[src/rtl/if_id_stage_pkg.sv]
// Shared constants and types for the IF/ID stage and its interrupt front-end.
package if_id_stage_pkg;

  localparam int          W_INSTR_DEF      = 8;
  localparam logic [3:0]  TWO_BYTE_OPC_DEF = 4'd12;
  localparam logic [7:0]  NOP_INSTR_DEF    = 8'h00;

  // Opcode field occupies the upper nibble of the instruction byte
  localparam int          OPC_W            = 4;
  localparam int          OPC_MSB          = 7;
  localparam int          OPC_LSB          = 4;

  // Fetch assembly state: expecting an opcode byte or an immediate byte
  typedef enum logic {
    S_OP  = 1'b0,
    S_IMM = 1'b1
  } state_t;

endpackage

[src/rtl/if_id_stage_intr_sync.sv]
// External interrupt front-end: two-flop synchroniser, rising-edge detect
// and a pending latch in which a new edge wins over a same-cycle clear.
module if_id_stage_intr_sync (
  input  logic clk,
  input  logic rst,
  input  logic intr_pin_i,
  input  logic int_clr_i,
  output logic pending_o
);

  logic sync1_q;
  logic sync2_q;
  logic prev_q;
  logic pending_q;
  logic pending_d;
  logic rise;

  assign rise      = sync2_q & ~prev_q;
  assign pending_d = rise | (pending_q & ~int_clr_i);
  assign pending_o = pending_q;

  // Synchronise the raw pin, remember last level, and latch edges into pending
  always_ff @(posedge clk or negedge rst) begin
    if (!rst) begin
      sync1_q   <= 1'b0;
      sync2_q   <= 1'b0;
      prev_q    <= 1'b0;
      pending_q <= 1'b0;
    end else begin
      sync1_q   <= intr_pin_i;
      sync2_q   <= sync1_q;
      prev_q    <= sync2_q;
      pending_q <= pending_d;
    end
  end

endmodule

[src/rtl/if_id_stage.sv]
// IF/ID pipeline register: assembles opcode+immediate instructions, holds on
// stall, bubbles on flush, and gates the pending interrupt to safe boundaries.
module if_id_stage
  import if_id_stage_pkg::*;
#(
  parameter int                  W_INSTR      = W_INSTR_DEF,
  parameter logic [OPC_W-1:0]    TWO_BYTE_OPC = TWO_BYTE_OPC_DEF,
  parameter logic [W_INSTR-1:0]  NOP_INSTR    = NOP_INSTR_DEF
) (
  input  logic               clk,
  input  logic               rst,
  input  logic [W_INSTR-1:0] instr_in,
  input  logic [W_INSTR-1:0] pc_in,
  input  logic               sf1_in,
  input  logic               stall,
  input  logic               flush,
  input  logic               intr_pin,
  input  logic               int_clr,
  input  logic               int_active,
  output logic [W_INSTR-1:0] IR,
  output logic [W_INSTR-1:0] imm,
  output logic               imm_valid,
  output logic               ir_valid,
  output logic [W_INSTR-1:0] pc_out,
  output logic               reg_sf1,
  output logic               intr
);

  state_t              state_q;
  logic [W_INSTR-1:0]  ir_q;
  logic [W_INSTR-1:0]  imm_q;
  logic                imm_valid_q;
  logic                ir_valid_q;
  logic [W_INSTR-1:0]  pc_q;
  logic                sf1_q;
  logic                intr_q;
  logic                intr_d;
  logic                pending;
  logic                two_byte;

  if_id_stage_intr_sync u_intr_sync (
    .clk        (clk),
    .rst        (rst),
    .intr_pin_i (intr_pin),
    .int_clr_i  (int_clr),
    .pending_o  (pending)
  );

  // Interrupt-injected slots carry a PC, never an immediate, even if the
  // byte happens to look like a two-byte opcode.
  assign two_byte = (instr_in[W_INSTR-1 -: OPC_W] == TWO_BYTE_OPC) && !sf1_in;

  // Only offer the interrupt between instructions and outside an ISR
  assign intr_d = pending & ~int_active & (state_q == S_OP);

  // Fetch FSM and IF/ID registers; flush beats stall, intr keeps updating under stall
  always_ff @(posedge clk or negedge rst) begin
    if (!rst) begin
      state_q     <= S_OP;
      ir_q        <= NOP_INSTR;
      imm_q       <= '0;
      imm_valid_q <= 1'b0;
      ir_valid_q  <= 1'b0;
      pc_q        <= '0;
      sf1_q       <= 1'b0;
      intr_q      <= 1'b0;
    end else begin
      intr_q <= intr_d;
      if (flush) begin
        ir_q        <= NOP_INSTR;
        ir_valid_q  <= 1'b0;
        imm_valid_q <= 1'b0;
        sf1_q       <= 1'b0;
        state_q     <= S_OP;
      end else if (!stall) begin
        case (state_q)
          S_OP: begin
            ir_q        <= instr_in;
            pc_q        <= pc_in;
            sf1_q       <= sf1_in;
            imm_valid_q <= 1'b0;
            if (two_byte) begin
              ir_valid_q <= 1'b0;
              state_q    <= S_IMM;
            end else begin
              ir_valid_q <= 1'b1;
              state_q    <= S_OP;
            end
          end
          S_IMM: begin
            imm_q       <= instr_in;
            imm_valid_q <= 1'b1;
            ir_valid_q  <= 1'b1;
            state_q     <= S_OP;
          end
          default: state_q <= S_OP;
        endcase
      end
    end
  end

  assign IR        = ir_q;
  assign imm       = imm_q;
  assign imm_valid = imm_valid_q;
  assign ir_valid  = ir_valid_q;
  assign pc_out    = pc_q;
  assign reg_sf1   = sf1_q;
  assign intr      = intr_q;

endmodule

[config.mk]
export PLATFORM = asap7
export DESIGN_NAME = if_id_stage
export DESIGN_NICKNAME = d
export VERILOG_FILES = /design/src/rtl/if_id_stage_pkg.sv /design/src/rtl/if_id_stage_intr_sync.sv /design/src/rtl/if_id_stage.sv
export SDC_FILE = /design/constraint.sdc
export NUM_CORES = 1
export LEC_CHECK = 0
export BUFFER_PORTS_ARGS = -buffer_cell BUFx2_ASAP7_75t_R
export CORE_MARGIN = 1.5
export CORE_UTILIZATION = 51
export CORNER = TC
export CTS_CLUSTER_SIZE = 25
export DETAILED_ROUTE_END_ITERATION = 12
export PLACE_DENSITY = 0.85
export SETUP_SLACK_MARGIN = 30.0
export SYNTH_ARGS = -nofsm -noshare
export SYNTH_HDL_FRONTEND = slang
export SYNTH_SLANG_ARGS = --single-unit
[constraint.sdc]
# times in ps, capacitances in fF
create_clock -name clk -period 260 [get_ports clk]
set_clock_uncertainty 20 [all_clocks]
set_input_delay 52 -clock clk [delete_from_list [all_inputs] [get_ports clk]]
set_output_delay 52 -clock clk [all_outputs]
set_load 0.5 [all_outputs]
==> flow_summary_export.csv, run 1 <==
group,metric,value,unit
floorplanning,die_h,9.32,um
grt,grt_pass1_vias,1394,
floorplanning,fp-row-count,22,
finish,final_common_cell,"BUFx2",
power,ir_drop,3.63,mV
timing,finalSetupTns,0,ps
cts,clock_latency,50,ps
timing,period_share,85.6,%
worst_setup_path,cp.arrival,151,ps
worst_setup_path,path_buf_inv,2,
cts,clockBufferDepth,2,
timing,setup_violations,0,
worst_setup_path,cp_top_family,"flip-flops",
timing,fmax,4490,MHz
power,power_frac_clock,28.4,%
worst_setup_path,cp_slowest_stage_delay,68,ps
logic_synthesis,yosysTopAreaCellShare,61.5,%
power,power.leakage,17.6,nW
power,power_density,9850,nW/um^2
detailed_routing,drc,0,
logic_synthesis,ys_seq_area_share,61.5,%
power,swShare,29.7,%
power,p_total,272,uW
grt,grt_use_total,6.03,%
power,power.internal,191,uW
job,max-cap-violations,0,
detailed_routing,first_pass_iters,2,
detailed_routing,wirelength,415,um
timing,slew_headroom,54.6,%
power,p_sw,80.9,uW
floorplanning,pin_count,52,
logic_synthesis,synthTopCellsByArea,"DFFASRHQNx1 (62%), INVx1 (7.3%), AO32x1 (5.2%), AO21x1 (4.7%), OA21x2 (4.0%)",
min_path,hold_path.class,"input port to asynchronous set/reset pin",
placement,place.detailed.hpwl,322,um
detailed_routing,wl_per_cell,1.53,um
finish,fin_nets,251,
floorplanning,die-area,86.8,um^2
cts,cts_resized,0,
finish,antenna-diode-count,0,
finish,fill_cells,178,
finish,synthToLayoutAreaGrowth,35.8,%
power,p_seq_share,49.2,%
floorplanning,initial_utilization,54.7,%
floorplanning,coreArea,37.2,um^2
detailed_routing,vias_per_cell,5.59,
timing,finalHoldViolations,4,
detailed_routing,dr.first_iter.drc_count,35,
cts,cts_tree,"built",
timing,holdWs,-1.05,ps
detailed_routing,m4_length,54,um
logic_synthesis,yosysUniqueCellTypes,18,
worst_setup_path,slowest_stage,"DFFASRHQNx1",
finish,drive_gt1_share,35.5,%
logic_synthesis,yosysWarnings,1,
timing,slew_viol_final,0,
logic_synthesis,syn_inst,130,
worst_setup_path,crit_chain,"INVx1, BUFx2",
timing,fin_crit,223,ps
power,combPwrFrac,22.3,%
logic_synthesis,synth_area,20.3,um^2
grt,grt_max_degree,34,
cts,cts_buffers,5,
cts,cts.sinks,33,
floorplanning,die_w,9.32,um
cts,cts_root_buf,"BUFx2",
placement,port_buffers,51,
worst_setup_path,cp_max_fo,2,
logic_synthesis,synth_largest_area_cell,"DFFASRHQNx1",
cts,path_clk_slew,29,ps
placement,gp_congestion,0.551,
logic_synthesis,avgSynthCellArea,0.156,um^2
worst_setup_path,setup.worst_path.end_class,"primary output",
detailed_routing,wl_m3,189,um
detailed_routing,wl_m2,145,um
detailed_routing,drtAntennaViolNets,0,
detailed_routing,vias,1520,
worst_setup_path,worstSetupStartpointType,"flop",
grt,overflow,0,
worst_setup_path,critPathKind,"flop to primary output",
grt,grt_pass1_wl,669,um
cts,htreeDepth,2,
logic_synthesis,ys_ff_latch,33,
worst_setup_path,required,188,ps
run_status,status,"complete, but fails checks",
finish,layout_common_cells,"BUFx2 (67), INVx1 (34), DFFASRHQNx1 (33), TIEHIx1 (33), AO21x1 (11)",
timing,rsz0062_at_grt,"false",
finish,post-route-util,74.3,%
timing,worst_pin_slew,145,ps
run_status,violations,"negative hold slack",
[cell families (layout without fill, tap and decap cells)]
group	count (synthesis)	count (layout)	synth area share, %
buf+inv	40	106	11.1
other cells	1	33	0.215
flops	33	33	61.5
compound gates	31	31	15.6
simple gates	25	25	11.5
[power groups by stage]
stage          clock network, mW  logic [mW]  registers, mW
2_1_floorplan                  0      0.0307          0.137
3_3_place_gp                   0      0.0557          0.138
3_5_place_dp                   0      0.0566          0.138
4_1_cts                   0.0780      0.0576          0.134
5_1_grt                   0.0824      0.0648          0.135
6_report                  0.0773      0.0608          0.134
[stage by stage]
step / instance area (um^2) / instances / hold slack, ps / worst slack, ps
final: 27.6 / 272 / -1.05 / 37.4
after global routing: 27.6 / 272 / 1.21 / 30.6
after CTS: 27.0 / 264 / 0.986 / 33.9
after detailed placement: 26.2 / 253 / 28.0 / 34.3
after global placement: 26.2 / 253 / 27.1 / 35.5
after floorplan: 21.7 / 162 / 10.8 / 46.4
[repair_timing]
item                       in CTS  in global routing
setup buffers                   0                  3
hold endpoints to repair        2                  8
setup endpoints to repair       0                  3
hold buffers                    3                  5
[metal layers]
layer  share of wire [%]  track usage, %
M2                    35            12.9
M3                    46            10.6
M4                    13            3.73
M5                   6.0            2.80
M6                     0               0
M7                     0               0
[final timing paths]
kind                                               startpoint                         endpoint  slack [ps]  depth (start not counted)
worst max-delay path                       imm[5]$_DFFE_PN0P_                           imm[5]          37                          2
worst min-delay path                                      rst    u_intr_sync.sync1_q$_DFF_PN0_          -1                          1
worst max register to register            state_q$_DFFE_PN0P_               imm[1]$_DFFE_PN0P_          43                          4
worst min register to register  u_intr_sync.sync1_q$_DFF_PN0_    u_intr_sync.sync2_q$_DFF_PN0_          27                          1
max in group asynchronous                                 rst               imm[7]$_DFFE_PN0P_         183                          1
min in group clk                                      int_clr  u_intr_sync.pending_o$_DFF_PN0_           4                          3
[cells in the mapped netlist]
cell type,n
NOR2x2,1
OA21x2,8
BUFx6f,2
DFFASRHQNx1,33
AND3x1,8
TIEHIx1,1
OR3x1,3
AO21x1,11
AOI21x1,2
INVx1,34
OAI21x1,1
OR4x1,2
NOR3x1,1
NOR2x1,3
NAND2x1,7
AO32x1,9
BUFx2,3
BUFx12f,1
[final cells by class]
| class | instances | area, um^2 | share of cell area, % |
|---|---|---|---|
| clock buffer | 8 | 0.583 | 2.11 |
| inverter | 34 | 1.49 | 5.38 |
| multi-input combinational | 56 | 5.53 | 20.0 |
| sequential | 33 | 12.5 | 45.3 |
| tap | 44 | 1.28 | 4.64 |
| tie | 33 | 1.44 | 5.22 |
| timing repair buffer | 64 | 4.80 | 17.4 |
[state kept, by name (all words and copies together) (netlist names)]
signal,cells
pc_out,8
u_intr_sync.prev_q,1
ir_valid,1
IR,8
intr,1
u_intr_sync.pending_o,1
state_q,1
imm_valid,1
imm,8
reg_sf1,1
u_intr_sync.sync1_q,1
u_intr_sync.sync2_q,1
Note: power is estimated with default switching activity, not from simulation.
==> run 2: changes to the inputs <==
--- a/config.mk
+++ b/config.mk
@@ -5,13 +5,14 @@
 export SDC_FILE = /design/constraint.sdc
 export NUM_CORES = 1
 export LEC_CHECK = 0
+export ABC_AREA = 1
 export BUFFER_PORTS_ARGS = -buffer_cell BUFx2_ASAP7_75t_R
 export CORE_MARGIN = 1.5
-export CORE_UTILIZATION = 51
+export CORE_UTILIZATION = 52
 export CORNER = TC
 export CTS_CLUSTER_SIZE = 25
 export DETAILED_ROUTE_END_ITERATION = 12
-export PLACE_DENSITY = 0.85
+export PLACE_DENSITY = 0.86
 export SETUP_SLACK_MARGIN = 30.0
 export SYNTH_ARGS = -nofsm -noshare
 export SYNTH_HDL_FRONTEND = slang
==> flow_summary_export.csv, run 2 <==
group,metric,value,unit
logic_synthesis,synth_area,21.9,um^2
grt,grt_max_degree,34,
cts,cts_tree,"built",
worst_setup_path,cp_max_fo,2,
finish,antenna-diode-count,0,
floorplanning,die_w,9.49,um
grt,grt_use_total,6.52,%
finish,drive_gt1_share,39.1,%
worst_setup_path,setup.worst_path.end_class,"primary output",
logic_synthesis,async_flop_share,100,%
floorplanning,fp-row-count,23,
logic_synthesis,synthTopCellsByArea,"DFFASRHQNx1 (57%), INVx1 (9.4%), OAI22x1 (6.0%), OAI21x1 (5.3%), AOI21x1 (4.8%)",
logic_synthesis,ys_ff_latch,33,
finish,layoutNonFillerInstCount,317,
finish,synthToLayoutAreaGrowth,46.2,%
finish,fin_nets,295,
floorplanning,initial_utilization,54.8,%
placement,gp_congestion,0.509,
worst_setup_path,required,188,ps
timing,fin_crit,225,ps
grt,grt.m3_usage,13.5,%
placement,place.detailed.hpwl,334,um
timing,worst_pin_slew,146,ps
timing,finalHoldViolations,1,
power,ir_drop,3.52,mV
run_status,violations,"negative hold slack",
detailed_routing,drtAntennaViolNets,0,
logic_synthesis,synth_common_cells,"INVx1 (47), DFFASRHQNx1 (33), NAND2x1 (12), OAI21x1 (10)",
worst_setup_path,worstSetupStartpointType,"flop",
cts,cts_root_buf,"BUFx2",
logic_synthesis,synth_largest_area_cell,"DFFASRHQNx1",
worst_setup_path,critPathKind,"flop to primary output",
worst_setup_path,startpoint,"pc_out[1]$_DFFE_PN0P_",
run_status,status,"complete, but fails checks",
floorplanning,die_h,9.49,um
grt,m2_usage,12.3,%
floorplanning,coreArea,39.9,um^2
grt,grt_pass1_vias,1581,
detailed_routing,vias_per_cell,5.22,
detailed_routing,wirelength,463,um
logic_synthesis,avgSynthCellArea,0.153,um^2
logic_synthesis,yosysUniqueCellTypes,17,
logic_synthesis,ys_seq_area_share,57.2,%
grt,use_m4,3.42,%
finish,final_common_cell,"BUFx2",
finish,post-route-util,80.2,%
finish,fill_cells,205,
timing,rsz0062_at_grt,"true",
cts,cts_buffers,5,
cts,clock_latency,51,ps
power,power_density,8720,nW/um^2
power,power.leakage,22.6,nW
detailed_routing,drc,0,
worst_setup_path,r2r_cells,4,
cts,cts.sinks,33,
timing,finalSetupTns,0,ps
placement,placed_cells,272,
timing,period_share,86.6,%
worst_setup_path,cp.arrival,153,ps
timing,setup_violations,0,
timing,fmax,4440,MHz
finish,layout_common_cells,"BUFx2 (67), INVx1 (47), DFFASRHQNx1 (33), TIEHIx1 (33), BUFx3 (29)",
worst_setup_path,r2r-end,"IR[4]$_DFFE_PN0P_",
grt,overflow,0,
detailed_routing,vias,1654,
finish,multi_input_area,6.75,um^2
grt,top_usage_layer,"M3",
detailed_routing,first_pass_iters,2,
detailed_routing,wl_per_cell,1.46,um
placement,port_buffers,51,
job,max-cap-violations,0,
power,p_total,279,uW
logic_synthesis,yosys_most_used_dff,"DFFASRHQNx1",
finish,seq_area,12.5,um^2
min_path,hold_path.class,"input port to asynchronous set/reset pin",
detailed_routing,dr.first_iter.drc_count,19,
grt,grt_pass1_wl,730,um
cts,path_clk_slew,29,ps
cts,clockBufferDepth,2,
timing,slew_headroom,54.5,%
worst_setup_path,regToRegSetupSlack,43,ps
worst_setup_path,critPathCapture,"pc_out[1]",
floorplanning,pin_count,52,
logic_synthesis,synth.most_common_cell,"INVx1",
worst_setup_path,r2r_start,"state_q$_DFFE_PN0P_",
logic_synthesis,syn_inst,143,
logic_synthesis,yosysWarnings,1,
timing,slew_viol_final,0,
logic_synthesis,yosysTopAreaCellShare,57.2,%
cts,htreeDepth,2,
timing,holdWs,-0.125,ps
floorplanning,die-area,90.0,um^2
-- run 2: changes by cell type after synthesis, sizes merged, moves of 8 or more --
cell   before  now
OAI22       0    9
AO21       11    0
OAI21       1   10
INV        34   47
AO32        9    0
NOR2        4   12
OA21        8    0
-- run 2: metrics by stage --
step / area, um^2 / worst slack (ps)
finish: 32.0 / 34.7
floorplan: 23.3 / 30.1
CTS: 30.2 / 25.3
global route: 32.0 / 27.5
detailed placement: 28.1 / 13.4
global placement: 28.1 / 15.9
-- run 2: cell families after synthesis --
logic type      count (synthesis)  share of synthesized area, %
buf+inv                        50                          11.8
simple gates                   29                          13.5
other cells                     1                         0.200
compound gates                 30                          17.3
flops                          33                          57.2
-- run 2: area by class of cell --
cell class | instances | area share, %
clock buffer | 7 | 1.91
inverter | 47 | 6.43
multi-input combinational | 59 | 21.1
sequential | 33 | 39.1
tap | 46 | 4.19
tie | 33 | 4.51
timing repair buffer | 92 | 22.7
-- run 2: layer usage --
metal  part of all wire (%)  wire length [um]  up-vias
M1                        -                 -      642
M2                       35               160      884
M3                       52               240       95
M4                      7.6                35       31
M5                      5.6                26        2
M6                        0                 0        0
M7                        0                 0        -
-- run 2: worst min path at each step --
stage | endpoint | depth (start not counted)
CTS | imm[2]$_DFFE_PN0P_ | 3
global placement | u_intr_sync.sync2_q$_DFF_PN0_ | 1
global route | imm[3]$_DFFE_PN0P_ | 3
finish | pc_out[4]$_DFFE_PN0P_ | 1
detailed placement | u_intr_sync.sync2_q$_DFF_PN0_ | 1
floorplan | IR[0]$_DFFE_PN0P_ | 0
-- run 2: what timing repair did --
action | 4_1_cts | 5_1_grt
setup buffers | 4 | 17
hold endpoints to repair | 13 | 5
resized for setup | 0 | 7
pin swaps | 2 | 1
hold buffers | 14 | 3
setup endpoints to repair | 19 | 26
-- run 2: worst max-delay path, cell delays in order (launching register included) --
cell	delay, ps
DFFASRHQNx1	68
INVx1	15
BUFx3	18
-- run 2: power by group --
part | switching [mW] | leakage [nW] | internal [mW]
registers | 0.00619 | 5.38 | 0.120
logic | 0.0350 | 16.6 | 0.0353
clock network | 0.0467 | 0.648 | 0.0361
total | 0.0878 | 22.6 | 0.191
==> run 3: changes to the inputs <==
--- a/config.mk
+++ b/config.mk
@@ -7,6 +7,7 @@
 export LEC_CHECK = 0
 export ABC_AREA = 1
 export BUFFER_PORTS_ARGS = -buffer_cell BUFx2_ASAP7_75t_R
+export CORE_ASPECT_RATIO = 1.75
 export CORE_MARGIN = 1.5
 export CORE_UTILIZATION = 52
 export CORNER = TC
==> flow_summary_export.csv, run 3 (same netlist as run 2, synthesis figures left out) <==
group,metric,value,unit
floorplanning,die_h,11.6,um
detailed_routing,wl_per_cell,1.31,um
cts,path_clk_slew,32,ps
cts,clockBufferDepth,2,
power,power_density,9330,nW/um^2
detailed_routing,drc,0,
cts,cts_buffers,5,
timing,period_share,87.6,%
floorplanning,fp-row-count,31,
worst_setup_path,worstSetupStartpointType,"flop",
grt,grt_pass1_wl,697,um
timing,slew_headroom,55.7,%
worst_setup_path,r2r_cells,6,
worst_setup_path,cp_max_fo,3,
timing,fin_crit,228,ps
power,power.leakage,22.7,nW
timing,finalSetupTns,0,ps
detailed_routing,wirelength,440,um
job,max-cap-violations,0,
timing,slew_viol_final,0,
grt,grt_use_total,6.05,%
detailed_routing,dr.first_iter.drc_count,18,
placement,gp_congestion,0.528,
min_path,hold_path.class,"input port to flop",
timing,setup_violations,0,
grt,overflow,0,
detailed_routing,wl_m3,231,um
worst_setup_path,r2r-end,"ir_valid$_DFFE_PN0P_",
detailed_routing,vias,1617,
floorplanning,die_w,7.90,um
worst_setup_path,required,273,ps
min_path,min_path_cells,3,
finish,fin_nets,296,
cts,htreeDepth,2,
timing,worst_pin_slew,142,ps
cts,cts_root_buf,"BUFx2",
finish,synthToLayoutAreaGrowth,49.3,%
floorplanning,initial_utilization,53.8,%
timing,fmax,4390,MHz
run_status,status,"complete, no violations",
detailed_routing,drtAntennaViolNets,0,
detailed_routing,m4_length,46,um
floorplanning,die-area,91.5,um^2
worst_setup_path,critPathKind,"flop to flop",
finish,final_common_cell,"BUFx2",
worst_setup_path,regToRegSetupSlack,32,ps
finish,seq_area,12.5,um^2
finish,drive_gt1_share,39.9,%
cts,cts.sinks,33,
placement,place.detailed.hpwl,339,um
detailed_routing,vias_per_cell,4.83,
worst_setup_path,cp.arrival,241,ps
worst_setup_path,r2r_start,"state_q$_DFFE_PN0P_",
finish,antenna-diode-count,0,
finish,fill_cells,193,
timing,setup_ws,32.1,ps
finish,layout_common_cells,"BUFx2 (75), INVx1 (46), DFFASRHQNx1 (33), TIEHIx1 (33), BUFx3 (22)",
detailed_routing,wl_m2,133,um
finish,final_area,32.7,um^2
finish,multi_input_area,6.75,um^2
worst_setup_path,setup.worst_path.end_class,"flop",
placement,place_area,28.6,um^2
detailed_routing,first_pass_iters,3,
power,ir_drop,5.43,mV
floorplanning,pin_count,52,
cts,clock_latency,50,ps
grt,grt_max_degree,34,
floorplanning,coreArea,40.7,um^2
timing,finalHoldViolations,0,
finish,post-route-util,80.3,%
min_path,worstHoldEndpoint,"imm[4]$_DFFE_PN0P_",
placement,pre_cts_ws,10.9,ps
placement,port_buffers,51,
min_path,min_from,"instr_in[4]",
timing,rsz0062_at_grt,"true",
cts,cts_tree,"built",
grt,grt_pass1_vias,1547,
run 3: per-stage QoR:
stage / hold slack (ps) / cells / power (mW)
final: 1.77 / 335 / 0.305
after global routing: 0.276 / 335 / 0.315
after CTS: 0.0608 / 310 / 0.295
after detailed placement: 28.2 / 288 / 0.184
after global placement: 26.7 / 288 / 0.183
after floorplan: 10.8 / 175 / 0.159
run 3: what timing repair did:
item / 4_1_cts / 5_1_grt
endpoints found under the hold margin: 12 / 9
setup buffers: 1 / 19
setup endpoints to repair: 12 / 32
hold buffers: 13 / 6
gates resized for setup: 0 / 1
run 3: worst max-delay path by stage:
stage	from	to	cells after the start
after floorplan	state_q$_DFFE_PN0P_	imm[5]$_DFFE_PN0P_	5
after global placement	flush	pc_out[7]$_DFFE_PN0P_	6
after detailed placement	flush	pc_out[0]$_DFFE_PN0P_	6
after CTS	IR[5]$_DFFE_PN0P_	IR[5]	2
after global routing	state_q$_DFFE_PN0P_	ir_valid$_DFFE_PN0P_	6
final	state_q$_DFFE_PN0P_	ir_valid$_DFFE_PN0P_	6
run 3: layer usage:
metal,GRT usage [%],up-vias,share of wire (%)
M7,0,-,0
M4,3.03,34,10
M6,0,0,0
M1,-,645,-
M2,11.0,847,30
M3,12.6,91,53
M5,2.95,0,6.6
run 3: layout make-up:
class	instances	area share, %
sequential	33	38.3
inverter	47	6.34
clock buffer	8	2.81
tap	62	5.53
multi-input combinational	59	20.7
tie	33	4.42
timing repair buffer	93	22.0
run 3: power breakdown:
part	switching (mW)	leakage [nW]	internal, mW
combinational	0.0352	16.2	0.0348
sequential	0.00594	5.38	0.119
clock	0.0484	1.13	0.0611
total	0.0895	22.7	0.215
run 3: critical path, cell delays in order, from the launching register on:
cell and delay (ps):
DFFASRHQNx1 78, INVx1 29, BUFx3 26, NOR2x1 15, INVx1 14, OAI21x1 12
NAND2x1 14
